**config.mk**
```make
export PLATFORM = ihp-sg13g2
export DESIGN_NAME = seek_scheduler
export DESIGN_NICKNAME = d
export VERILOG_FILES = /design/src/rtl/drive_pkg.sv /design/src/rtl/seek_scheduler_delta.sv /design/src/rtl/seek_scheduler.sv
export SDC_FILE = /design/constraint.sdc
export NUM_CORES = 1
export LEC_CHECK = 0
export BUFFER_PORTS_ARGS = -buffer_cell sg13g2_buf_2
export CAP_MARGIN = 15
export CORE_MARGIN = 20
export CORE_UTILIZATION = 54
export DETAILED_ROUTE_END_ITERATION = 8
export GPL_ROUTABILITY_DRIVEN = 0
export PLACE_DENSITY = 0.79
export SLEW_MARGIN = 20
export SYNTH_ARGS = -nofsm -noshare
export SYNTH_HDL_FRONTEND = slang
export SYNTH_SLANG_ARGS = --single-unit
```
**constraint.sdc**
```tcl
create_clock -name clk -period 2.24 [get_ports clk]
set_input_delay 0.112 -clock clk [delete_from_list [all_inputs] [get_ports clk]]
set_output_delay 0.112 -clock clk [all_outputs]
set_load 0.005 [all_outputs]
```
**src/rtl/drive_pkg.sv**
```systemverilog
// drive_pkg: shared command-word layout, opcodes and scheduler state encoding
// used by seek_scheduler and its delta calculator.
package drive_pkg;

  localparam int unsigned NUM_CYL_DEF = 512;

  localparam logic [2:0] OP_SEEK  = 3'b001;
  localparam logic [2:0] OP_WRITE = 3'b010;

  // Seek word layout: [15:13] opcode, [12:11] zero, [10] head, [9] dir, [8:0] delta
  localparam int unsigned HEAD_BIT  = 10;
  localparam int unsigned DIR_BIT   = 9;
  localparam int unsigned DELTA_MSB = 8;

  typedef enum logic [3:0] {
    StIdle,
    StLocate,
    StCalc,
    StIssueSeek,
    StSettle,
    StVerify,
    StXferCmd,
    StXferSec,
    StDone,
    StError
  } sched_state_e;

  function automatic logic [15:0] seek_word(input logic head, input logic dir,
                                            input logic [DELTA_MSB:0] delta);
    logic [15:0] w;
    w                = '0;
    w[15:13]         = OP_SEEK;
    w[HEAD_BIT]      = head;
    w[DIR_BIT]       = dir;
    w[DELTA_MSB:0]   = delta;
    return w;
  endfunction

endpackage

```
**src/rtl/seek_scheduler_delta.sv**
```systemverilog
// seek_delta_calc: registered distance/direction between target (a) and current (b)
// cylinder. Fed with next-state values so the result lines up with the CALC cycle.
module seek_delta_calc #(
  parameter int unsigned CYL_W = 9
) (
  input  logic             clk,
  input  logic             rst_n,
  input  logic [CYL_W-1:0] a_i,
  input  logic [CYL_W-1:0] b_i,
  output logic [CYL_W-1:0] delta_o,
  output logic             dir_o,
  output logic             zero_o
);

  logic [CYL_W-1:0] delta_q;
  logic             dir_q;
  logic             zero_q;

  // Register |a-b|, a>b and a==b every cycle.
  always_ff @(posedge clk or negedge rst_n) begin
    if (!rst_n) begin
      delta_q <= '0;
      dir_q   <= 1'b0;
      zero_q  <= 1'b1;
    end else begin
      delta_q <= (a_i > b_i) ? (a_i - b_i) : (b_i - a_i);
      dir_q   <= (a_i > b_i);
      zero_q  <= (a_i == b_i);
    end
  end

  assign delta_o = delta_q;
  assign dir_o   = dir_q;
  assign zero_o  = zero_q;

endmodule

```
**src/rtl/seek_scheduler.sv**
```systemverilog
// seek_scheduler: turns host seek/write requests into driveControl command words,
// locating the head from the header decoder, verifying arrival and retrying.
// Optional feature: define SEEK_SCHED_CYL_CACHE_EN to reuse the last verified
// cylinder/head so the next request skips LOCATE.
module seek_scheduler
  import drive_pkg::*;
#(
  parameter int unsigned NUM_CYL     = NUM_CYL_DEF,
  parameter int unsigned CYL_W       = 9,
  parameter int unsigned HDR_TIMEOUT = 1 << 20,
  parameter int unsigned MAX_RETRY   = 3
) (
  input  logic             clk,
  input  logic             rst_n,
  input  logic             req_valid,
  output logic             req_ready,
  input  logic [CYL_W-1:0] req_cyl,
  input  logic             req_head,
  input  logic             req_write,
  input  logic [5:0]       req_sector,
  input  logic [CYL_W-1:0] cylNumIn,
  input  logic             cylNumInReady,
  input  logic             headNumIn,
  input  logic             headNumInReady,
  input  logic             drive_ready,
  output logic [15:0]      cmd_word,
  output logic             cmd_valid,
  input  logic             cmd_ready,
  output logic             busy,
  output logic             done,
  output logic             error
);

  localparam int unsigned TmrW   = $clog2(HDR_TIMEOUT + 1);
  localparam int unsigned RetryW = $clog2(MAX_RETRY + 2);
  localparam int unsigned CylW1  = CYL_W + 1;
  localparam int unsigned DeltaW = DELTA_MSB + 1;

  localparam logic [TmrW-1:0]   TmrLast   = TmrW'(HDR_TIMEOUT - 1);
  localparam logic [RetryW-1:0] RetryMax  = RetryW'(MAX_RETRY);
  localparam logic [CYL_W:0]    NumCylLim = CylW1'(NUM_CYL);

  sched_state_e      state_q, state_d;
  logic              ready_q;
  logic [CYL_W-1:0]  tgt_cyl_q, tgt_cyl_d;
  logic              tgt_head_q, tgt_head_d;
  logic              write_q, write_d;
  logic [5:0]        sector_q, sector_d;
  logic [CYL_W-1:0]  cur_cyl_q, cur_cyl_d;
  logic              cur_head_q, cur_head_d;
  logic [RetryW-1:0] retry_q, retry_d;
  logic [TmrW-1:0]   tmr_q, tmr_d;
  logic              seen_low_q, seen_low_d;
  logic              timed;
  logic              tmr_last;
  logic              head_eff;
  logic              hdr_match;
  logic [CYL_W-1:0]  calc_delta;
  logic              calc_dir;
  logic              calc_zero;

`ifdef SEEK_SCHED_CYL_CACHE_EN
  logic              cache_valid_q, cache_valid_d;
`endif

  seek_delta_calc #(
    .CYL_W (CYL_W)
  ) u_delta (
    .clk     (clk),
    .rst_n   (rst_n),
    .a_i     (tgt_cyl_d),
    .b_i     (cur_cyl_d),
    .delta_o (calc_delta),
    .dir_o   (calc_dir),
    .zero_o  (calc_zero)
  );

  assign req_ready = ready_q && (state_q == StIdle);
  assign busy      = (state_q != StIdle);
  assign tmr_last  = (tmr_q == TmrLast);
  // A cylinder strobe without a head strobe keeps the head we already know.
  assign head_eff  = headNumInReady ? headNumIn : cur_head_q;
  assign hdr_match = (cylNumIn == tgt_cyl_q) && (head_eff == tgt_head_q);

  // Next-state logic and command/status outputs.
  always_comb begin
    state_d    = state_q;
    tgt_cyl_d  = tgt_cyl_q;
    tgt_head_d = tgt_head_q;
    write_d    = write_q;
    sector_d   = sector_q;
    cur_cyl_d  = cur_cyl_q;
    cur_head_d = cur_head_q;
    retry_d    = retry_q;
    seen_low_d = seen_low_q;
`ifdef SEEK_SCHED_CYL_CACHE_EN
    cache_valid_d = cache_valid_q;
`endif
    timed      = 1'b0;
    cmd_valid  = 1'b0;
    cmd_word   = '0;
    done       = 1'b0;
    error      = 1'b0;

    unique case (state_q)
      StIdle: begin
        if (req_valid && req_ready) begin
          tgt_cyl_d  = req_cyl;
          tgt_head_d = req_head;
          write_d    = req_write;
          sector_d   = req_sector;
          retry_d    = '0;
          if ({1'b0, req_cyl} >= NumCylLim) begin
            state_d = StError;
`ifdef SEEK_SCHED_CYL_CACHE_EN
          end else if (cache_valid_q) begin
            state_d = StCalc;
`endif
          end else begin
            state_d = StLocate;
          end
        end
      end
      StLocate: begin
        timed = 1'b1;
        if (cylNumInReady) begin
          cur_cyl_d  = cylNumIn;
          cur_head_d = head_eff;
          state_d    = StCalc;
        end else begin
          if (headNumInReady) cur_head_d = headNumIn;
          if (tmr_last) state_d = StError;
        end
      end
      StCalc: begin
        // Same cylinder and head: nothing to move, just confirm position.
        if (calc_zero && (cur_head_q == tgt_head_q)) state_d = StVerify;
        else                                         state_d = StIssueSeek;
      end
      StIssueSeek: begin
        cmd_valid = 1'b1;
        cmd_word  = seek_word(tgt_head_q, calc_dir, DeltaW'(calc_delta));
        if (cmd_ready) begin
          seen_low_d = 1'b0;
          state_d    = StSettle;
        end
      end
      StSettle: begin
        // Settled once drive_ready goes low then high, or stays high for the full window.
        timed = 1'b1;
        if (!drive_ready) seen_low_d = 1'b1;
        if (drive_ready && (seen_low_q || tmr_last)) state_d = StVerify;
        else if (tmr_last)                           state_d = StError;
      end
      StVerify: begin
        timed = 1'b1;
        if (cylNumInReady) begin
          cur_cyl_d  = cylNumIn;
          cur_head_d = head_eff;
          if (hdr_match) begin
`ifdef SEEK_SCHED_CYL_CACHE_EN
            cache_valid_d = 1'b1;
`endif
            state_d = write_q ? StXferCmd : StDone;
          end else if (retry_q == RetryMax) begin
            state_d = StError;
          end else begin
            retry_d = retry_q + 1'b1;
            state_d = StCalc;
          end
        end else begin
          if (headNumInReady) cur_head_d = headNumIn;
          if (tmr_last) state_d = StError;
        end
      end
      StXferCmd: begin
        cmd_valid = 1'b1;
        cmd_word  = {OP_WRITE, 13'b0};
        if (cmd_ready) state_d = StXferSec;
      end
      StXferSec: begin
        cmd_valid = 1'b1;
        cmd_word  = {10'b0, sector_q};
        if (cmd_ready) state_d = StDone;
      end
      StDone: begin
        done    = 1'b1;
        state_d = StIdle;
      end
      StError: begin
        error   = 1'b1;
`ifdef SEEK_SCHED_CYL_CACHE_EN
        cache_valid_d = 1'b0;
`endif
        state_d = StIdle;
      end
      default: state_d = StIdle;
    endcase

    // Timer restarts on every state change.
    tmr_d = (timed && (state_d == state_q)) ? tmr_q + 1'b1 : '0;
  end

  // State and datapath registers.
  always_ff @(posedge clk or negedge rst_n) begin
    if (!rst_n) begin
      state_q    <= StIdle;
      ready_q    <= 1'b0;
      tgt_cyl_q  <= '0;
      tgt_head_q <= 1'b0;
      write_q    <= 1'b0;
      sector_q   <= '0;
      cur_cyl_q  <= '0;
      cur_head_q <= 1'b0;
      retry_q    <= '0;
      tmr_q      <= '0;
      seen_low_q <= 1'b0;
    end else begin
      state_q    <= state_d;
      ready_q    <= 1'b1;
      tgt_cyl_q  <= tgt_cyl_d;
      tgt_head_q <= tgt_head_d;
      write_q    <= write_d;
      sector_q   <= sector_d;
      cur_cyl_q  <= cur_cyl_d;
      cur_head_q <= cur_head_d;
      retry_q    <= retry_d;
      tmr_q      <= tmr_d;
      seen_low_q <= seen_low_d;
    end
  end

`ifdef SEEK_SCHED_CYL_CACHE_EN
  // Validity of the cached position held in cur_cyl_q/cur_head_q.
  always_ff @(posedge clk or negedge rst_n) begin
    if (!rst_n) cache_valid_q <= 1'b0;
    else        cache_valid_q <= cache_valid_d;
  end
`endif

endmodule

```
==> results of run 1 <==
[sequential cells by signal (all words and copies together), names as in the netlist]
name and flops:
cur_cyl_q 9, ready_q 1, seen_low_q 1, retry_q 3, u_delta.dir_o 1, u_delta.zero_o 1
tgt_head_q 1, state_q 4, sector_q 6, tmr_q 21, u_delta.delta_o 9, write_q 1
cur_head_q 1, tgt_cyl_q 9
[metrics by stage]
step                power, W  hold WS, ns  instances  area [um2]  utilization [%]
floorplan            0.00444        0.184        521        7940                -
global route         0.00709       0.0372        700        9780             69.0
finish               0.00672       0.0492        700        9780             69.0
CTS                  0.00614     0.000862        651        9240             65.2
global placement     0.00504        0.290        603        8500             60.0
detailed placement   0.00514        0.299        603        8500             60.0
[power breakdown]
group	switching, W	internal, W
Clock	0.000357	0.000554
Combinational	0.00193	0.00152
Sequential	0.000138	0.00223
[per-layer routing]
layer	up-vias	track usage [%]
Metal5	-	0
Metal4	8	0.123
Metal3	268	13.9
Metal2	2022	21.6
Metal1	2193	-
[cell usage in the layout (no fill, tap or decap), types with 14 or more instances in the layout]
cell,instances
nand2b_1,21
buf_2,66
buf_8,19
nor2_1,43
or2_1,17
dlygate4sd3_1,14
inv_1,40
buf_1,93
a221oi_1,19
and2_1,16
a22oi_1,14
nand3_1,19
xnor2_1,28
dfrbpq_1,67
nand2_1,49
o21ai_1,33
a21oi_1,33
[repair_timing]
item | in CTS | in global routing
setup buffers | 6 | 51
pin swaps | 7 | 39
gates resized for setup | 1 | 28
hold buffers | 13 | 1
setup endpoints to repair | 6 | 25
endpoints found under the hold margin | 13 | 1
cloned | 0 | 0
[kinds of logic after synthesis]
family,Yosys count
compound gates,113
xor+xnor,37
buf+inv,58
flops,68
mux,12
other cells,2
simple gates,229
[final timing paths]
kind,start,endpoint,slack (ns),cells after the start
max,state_q[1],u_delta.delta_o[5],-0.05,23
min,rst_n,u_delta.delta_o[3],0.05,1
max reg2reg,state_q[1],u_delta.delta_o[5],-0.05,23
min reg2reg,tmr_q[20],tmr_q[20],0.31,2
max in group asynchronous,rst_n,tgt_head_q,1.63,3
min in group clk,headNumInReady,cur_head_q,0.06,3
[layout make-up]
type                       count  area (um2)  share of cell area [%]
timing repair buffer         177        1620                    16.6
sequential                    68        3330                    34.1
inverter                      31         185                    1.89
clock buffer                  17         392                    4.01
clock inverter                12        65.3                   0.668
tie                            4        29.0                   0.297
multi-input combinational    391        4150                    42.5
==> impl_metrics.ini, run 1 <==
[outcome]
status = complete, but fails checks
violations = max-fanout violations, negative setup slack

[die]
core_um2 = 14200
start_util_pct = 55.9
ios = 55
fp.dieH_um = 161
taps = 0
rows = 31
die_w_um = 161
die_area_um2 = 26000

[drt]
drtPass1Iterations = 4
routed.top_layer = Metal5
wl_metal2_um = 8570
drtIter0Drc = 304
wire_per_inst_um = 25.4
ant_nets = 0
viasPerCell = 6.42
dr_wl_metal3_um = 7690
drc = 0
wl_metal4_um = 1460
vias = 4491
routed_wl_um = 17800

[cts]
htree_levels = 4
cts_buffer_depth = 2
clockRootBuffer = buf_4
clk_pin_slew_ns = 0.04
cts.sinks = 68
clk_latency_ns = 0.33
cts_tree = built
cts_made_buffers = 17

[min_path]
min_path_type = in2async

[logic_synthesis]
synth_area_per_cell_um2 = 15.3
synthMuxAreaShare_pct = 2.75
synth_comb_area_leader = simple AND/OR/NAND/NOR gates
yosys.area_share.simple_pct = 26.6
syn-instance-count = 519
synth-seq-cells = 68
yosysWarnings = 1
synth_most_common_cell = dfrbpq_1
synth-xor-area-share_pct = 6.77
yosys-top-cells-count = dfrbpq_1 (68), nand2_1 (52), nor2_1 (43)
synth_ff_type = dfrbpq_1
synth-compound-area-share_pct = 15.0
ys_seq_area_share_pct = 42.0
netlist_area_um2 = 7930
synth_top_area_share_pct = 42.0
yosysUniqueCellTypes = 44
yosysTopAreaCell = dfrbpq_1
synthTopCellsByArea = dfrbpq_1 (42%), xnor2_1 (5.1%), nand2_1 (4.8%)

[power]
pwr_density_cell_nw_per_um2 = 688
p_leak_nw = 343
peakVddDrop_mv = 13.9

[cells_and_area]
area_delta_synth_final_pct = 23.3
nFillCells = 650
diodes = 0
layout-drive-gt1-share_pct = 18.4
final_nets = 724

[timing]
setup_tns_ns = -0.0722
tightest_slew_ns = 0.416
finalWorstSetupSlack_ns = -0.0484
min_period_ns = 2.29
final_max_slew_viol_count = 0
fanout_violations = 1
skew_ns = 0.00309
max_slew_margin_pct = 83.4
fmax_mhz = 437
hold_viol = 0
setup_violations = 2
final.period_utilization_pct = 102
rsz0062_at_grt = yes

[critical_path]
endpoint_kind = flop
cp.required_ns = 2.46
cp-start-kind = flop
path_buf_inv = 16
slowest_stage = dfrbpq_2
path_common_cell = buf_1
critPathKind = reg2reg
crit_path_max_incr_delay_ns = 0.20
crit_family = buffers and inverters
crit_chain = nor4_2 -> buf_8 -> inv_8 -> buf_16 -> o21ai_1 -> buf_2 -> nand2_2 -> xnor2_1 -> buf_1 -> buf_1 -> buf_1 -> buf_1 -> buf_1 -> buf_1 -> buf_1 -> buf_1 -> buf_1 -> buf_1 -> buf_1 -> buf_2 -> nand2_2 -> a22oi_1 -> or2_1
critical_path_peak_fanout = 6
arrival_ns = 2.51

[placed_design]
dp_worst_setup_slack_ns = -0.121
port-buffer-count = 51
hpwl_um = 13000

[global_routing]
grt.overflow.total = 0
grt_pass1_vias = 4182
grt_pass1_wl_um = 26000
grt_max_degree = 17
grt_usage_pct = 8.67
antenna_found_initial = 0

[run]
drv_cap = 0
Note: power is estimated with default switching activity, not from simulation.
==> inputs of run 2 (changes only) <==
GPL_TIMING_DRIVEN = 0   (was unset)
==> impl_metrics.ini, run 2 (same netlist as run 1, synthesis figures left out) <==
[cts]
clk_latency_ns = 0.33
cts_buffer_depth = 2
htree_levels = 4
cts_made_buffers = 17
clk_pin_slew_ns = 0.03
cts_tree = built
cts.sinks = 68
clockRootBuffer = buf_4

[drt]
ant_nets = 0
drc = 0
vias = 4840
viasPerCell = 6.55
wire_per_inst_um = 26.3
routed_wl_um = 19500
drtIter0Drc = 382
drtPass1Iterations = 4

[die]
fp.dieH_um = 161
start_util_pct = 55.9
die_w_um = 161
ios = 55
taps = 0
core_um2 = 14200
die_area_um2 = 26000
rows = 31

[timing]
hold_viol = 0
max_slew_margin_pct = 70.5
tightest_slew_ns = 0.740
min_period_ns = 2.48
final.period_utilization_pct = 111
fanout_violations = 1
finalWorstSetupSlack_ns = -0.237
skew_ns = 0.00439
fmax_mhz = 404
setup_violations = 8
final_max_slew_viol_count = 0
rsz0062_at_grt = yes

[cells_and_area]
largest_register_ffs = 21
largest_register = tmr_q
design_area_um2 = 10300
layout-drive-gt1-share_pct = 22.1
area_delta_synth_final_pct = 30.1
diodes = 0
nFillCells = 615
final_nets = 763
mostFrequentLayoutCell = buf_1
final_cells = 739
final_cell_mix = buf_1 (108), buf_2 (73), dfrbpq_1 (62)
utilization_pct = 72.8

[critical_path]
critical_path_peak_fanout = 8
slowest_stage = nor4_2
critPathLaunch = state_q[0]
critPathKind = reg2reg
arrival_ns = 2.68
cp.required_ns = 2.45
rrSetupSlack_ns = -0.24
crit_chain = buf_2 -> buf_8 -> nand2b_2 -> buf_4 -> nor2_2 -> buf_4 -> buf_8 -> a221oi_1 -> buf_2 -> nor4_2 -> nand4_1 -> nor4_2 -> inv_2 -> a221oi_1 -> buf_1 -> and3_1 -> a221oi_1
endpoint = u_delta.delta_o[6]
cp-start-kind = flop
crit_path_max_incr_delay_ns = 0.30
path_common_cell = a221oi_1
crit-reg2reg-launch = state_q[0]
r2r-end = u_delta.delta_o[6]
rr_worst_depth = 17
endpoint_kind = flop

[power]
p_leak_nw = 322
peakVddDrop_mv = 12.9
pwr_density_cell_nw_per_um2 = 670

[global_routing]
grt_pass1_vias = 4392
antenna_found_initial = 0
grt_usage_pct = 9.61
grt.overflow.total = 0
grt_pass1_wl_um = 28800
grt_max_degree = 17

[placed_design]
hpwl_um = 13000
port-buffer-count = 51
dp_cells = 598
dpl-instance-area_um2 = 8590

[min_path]
min_from = cylNumIn[3]
min_path_type = in2reg

[run]
drv_cap = 0

[outcome]
status = complete, but fails checks
violations = max-fanout violations, negative setup slack
[run 2: cell types whose count changed in the layout (fill, tap and decap cells not counted), sizes merged]
cell,before,now
dlygate4sd3,14,15
buf,180,218
[run 2: per-layer routing]
| layer | wire [um] | vias to the layer above | global-route usage (%) | share of wire (%) |
|---|---|---|---|---|
| Metal1 | - | 2278 | - | - |
| Metal2 | 9380 | 2223 | 24.4 | 48 |
| Metal3 | 8300 | 335 | 14.8 | 43 |
| Metal4 | 1770 | 4 | 0.438 | 9.1 |
| Metal5 | 15 | - | 0 | 0.077 |
[run 2: timing repair]
item	CTS	global route
pin swaps	48	32
setup buffers	58	50
hold endpoints to repair	15	0
hold buffers	15	0
resized for setup	41	27
gates cloned	0	0
endpoints found under the setup margin	26	25
[run 2: how the worst min path moves through the flow]
| stage | end | slack [ns] | depth (start not counted) |
|---|---|---|---|
| 6_report | cur_cyl_q[3] | 0.03 | 3 |
| 2_1_floorplan | seen_low_q | 0.18 | 1 |
| 3_5_place_dp | seen_low_q | 0.29 | 2 |
| 3_3_place_gp | retry_q[1] | 0.29 | 1 |
| 4_1_cts | cur_cyl_q[5] | 0.01 | 3 |
| 5_1_grt | cur_cyl_q[3] | 0.02 | 3 |
[run 2: final cells by class]
cell class,count,area [um2],area share [%]
Buffer,21,205,1.99
Clock buffer,17,392,3.80
Clock inverter,12,65.3,0.633
Inverter,31,187,1.81
Multi-Input combinational cell,391,4190,40.6
Sequential cell,68,3340,32.4
Tie cell,4,29.0,0.281
Timing Repair Buffer,195,1910,18.5
[run 2: power breakdown]
group | switching, W | total (W) | internal, W
registers | 0.000143 | 0.00237 | 0.00223
logic | 0.00201 | 0.00362 | 0.00162
clock network | 0.000362 | 0.000917 | 0.000554
total | 0.00251 | 0.00691 | 0.00440
[run 2: worst max-delay path, delay by kind of cell, from the launching register on]
kind	cells	cell delay (ns)
buffers and inverters	8	0.87
AO/OA/AOI/OAI	3	0.42
AND/OR/NAND/NOR	6	0.86
flip-flops	1	0.20
[run 2: stage by stage]
step	hold WS (ns)	total power (W)	TNS (ns)	setup slack, ns
after global routing	0.0165	0.00727	-2.98	-0.352
final	0.0291	0.00691	-1.25	-0.237
after floorplan	0.184	0.00444	0	0.0658
after detailed placement	0.294	0.00520	-7.43	-0.710
after global placement	0.287	0.00503	-3.08	-0.370
after CTS	0.0100	0.00656	-0.0578	-0.0421
==> inputs of run 3 (changes only) <==
CORE_UTILIZATION = 59   (was 54)
PLACE_DENSITY = 0.82   (was 0.79)
RECOVER_POWER = 100   (was unset)
SLEW_MARGIN = unset   (was 20)
clock period = 2.3 ns   (was 2.24 ns; I/O delays follow)
==> impl_metrics.ini, run 3 (same netlist as run 1, synthesis figures left out) <==
[critical_path]
crit-reg2reg-launch = state_q[3]
cp.required_ns = 2.51
path_common_cell = buf_8
cp-start-kind = flop
arrival_ns = 2.60
crit_chain = buf_8 -> nor4_2 -> buf_8 -> inv_8 -> buf_16 -> buf_8 -> o21ai_1 -> a221oi_1 -> nor4_2 -> nand4_1 -> nor4_2 -> buf_2 -> inv_4 -> buf_8 -> nand2b_1 -> o21ai_1 -> nor3_1 -> a21oi_1
rr_worst_depth = 18
crit_path_max_incr_delay_ns = 0.20
critPathKind = reg2reg
r2r-end = u_delta.delta_o[8]
slowest_stage = nand4_1
critical_path_peak_fanout = 7
endpoint_kind = flop
rrSetupSlack_ns = -0.09

[timing]
rsz0062_at_grt = yes
min_period_ns = 2.39
skew_ns = 0.00951
finalWorstSetupSlack_ns = -0.0932
setup_violations = 8
hold_viol = 0
setup_tns_ns = -0.347
fanout_violations = 1
final_max_slew_viol_count = 0
final.period_utilization_pct = 104
fmax_mhz = 418
tightest_slew_ns = 0.646
hold_slack_ns = 0.0170
max_slew_margin_pct = 74.2

[die]
fp.dieH_um = 156
core_um2 = 12700
die_w_um = 156
rows = 29
taps = 0
start_util_pct = 62.5
die_area_um2 = 24300
ios = 55

[global_routing]
antenna_found_initial = 0
grt_pass1_wl_um = 28800
grt_usage_pct = 10.3
grt_max_degree = 17
grt_pass1_vias = 4475
grt.overflow.total = 0

[drt]
wire_per_inst_um = 26.8
wl_metal4_um = 2140
drtPass1Iterations = 5
ant_nets = 0
drtIter0Drc = 385
vias = 4917
routed_wl_um = 19900
dr_wl_metal3_um = 8390
wl_metal2_um = 9400
viasPerCell = 6.61
drc = 0

[cells_and_area]
diodes = 0
final_nets = 768
area_delta_synth_final_pct = 29.7
mostFrequentLayoutCell = buf_1
layout-drive-gt1-share_pct = 20.2
largest_register_ffs = 21
final_cell_mix = buf_1 (119), buf_2 (69), dfrbpq_1 (64)
largest_register = tmr_q

[cts]
htree_levels = 4
cts_buffer_depth = 2
clockRootBuffer = buf_4
clk_latency_ns = 0.34
clk_pin_slew_ns = 0.03
cts_made_buffers = 17
cts.sinks = 68
cts_tree = built

[placed_design]
hpwl_um = 13400
port-buffer-count = 51

[run]
drv_cap = 0

[outcome]
violations = max-fanout violations, negative setup slack
status = complete, but fails checks

[min_path]
whs_endpoint = cur_cyl_q[5]
min_path_type = in2reg
hold_depth = 3
min_from = cylNumIn[5]

[power]
pwr_density_cell_nw_per_um2 = 651
p_leak_nw = 241
peakVddDrop_mv = 9.07
==> run 3: changes by cell type in the layout (fill, tap and decap cells not counted), sizes merged <==
cell and delta:
buf +7, dlygate4sd3 -2
==> run 3: final cells by class <==
| type | instances | area (um2) |
|---|---|---|
| multi-input combinational | 391 | 4160 |
| sequential | 68 | 3340 |
| fill | 445 | 2400 |
| timing repair buffer | 199 | 1880 |
| clock buffer | 17 | 392 |
| buffer | 22 | 236 |
| inverter | 31 | 189 |
| clock inverter | 12 | 65.3 |
| tie | 4 | 29.0 |
==> run 3: how the worst max path moves through the flow <==
stage,endpoint,depth (start not counted),from,slack (ns)
after floorplan,u_delta.delta_o[7],12,state_q[1],0.13
after global placement,u_delta.delta_o[6],11,state_q[1],-0.37
after detailed placement,u_delta.delta_o[3],14,state_q[3],-0.64
after CTS,u_delta.delta_o[6],16,state_q[3],0.002
after global routing,u_delta.delta_o[8],18,state_q[3],-0.19
final,u_delta.delta_o[8],18,state_q[3],-0.09
==> run 3: timing repair <==
item / CTS / global route
resized for setup: 27 / 34
hold buffers: 13 / 0
setup endpoints to repair: 30 / 25
setup buffers: 56 / 54
hold endpoints to repair: 13 / 0
pin swaps: 31 / 38
==> run 3: metal layers <==
layer | share of wire, % | up-vias | track usage [%]
Metal1 | - | 2284 | -
Metal2 | 47 | 2242 | 26.0
Metal3 | 42 | 385 | 15.9
Metal4 | 11 | 6 | 0.684
Metal5 | 0.065 | - | 0
==> run 3: where the power goes <==
part | total (W) | switching, W | internal [W]
logic | 0.00349 | 0.00193 | 0.00156
clock network | 0.000899 | 0.000359 | 0.000540
registers | 0.00231 | 0.000135 | 0.00217
==> run 3: critical path: cells and delay by family, from the launching register on <==
kind	cells	cell delay [ns]
simple gates	6	0.92
flops	1	0.19
buf+inv	8	0.63
compound gates	4	0.53
==> run 3: stage by stage <==
step | total power (W) | worst slack, ns | area, um2 | std cells | utilization (%)
3_3_place_gp | 0.00494 | -0.369 | 8410 | 572 | 66.3
6_report | 0.00670 | -0.0932 | 10300 | 744 | 81.1
3_5_place_dp | 0.00507 | -0.644 | 8600 | 599 | 67.8
2_1_floorplan | 0.00432 | 0.126 | 7940 | 521 | -
4_1_cts | 0.00631 | 0.00219 | 9850 | 697 | 77.7
5_1_grt | 0.00704 | -0.193 | 10300 | 744 | 81.1
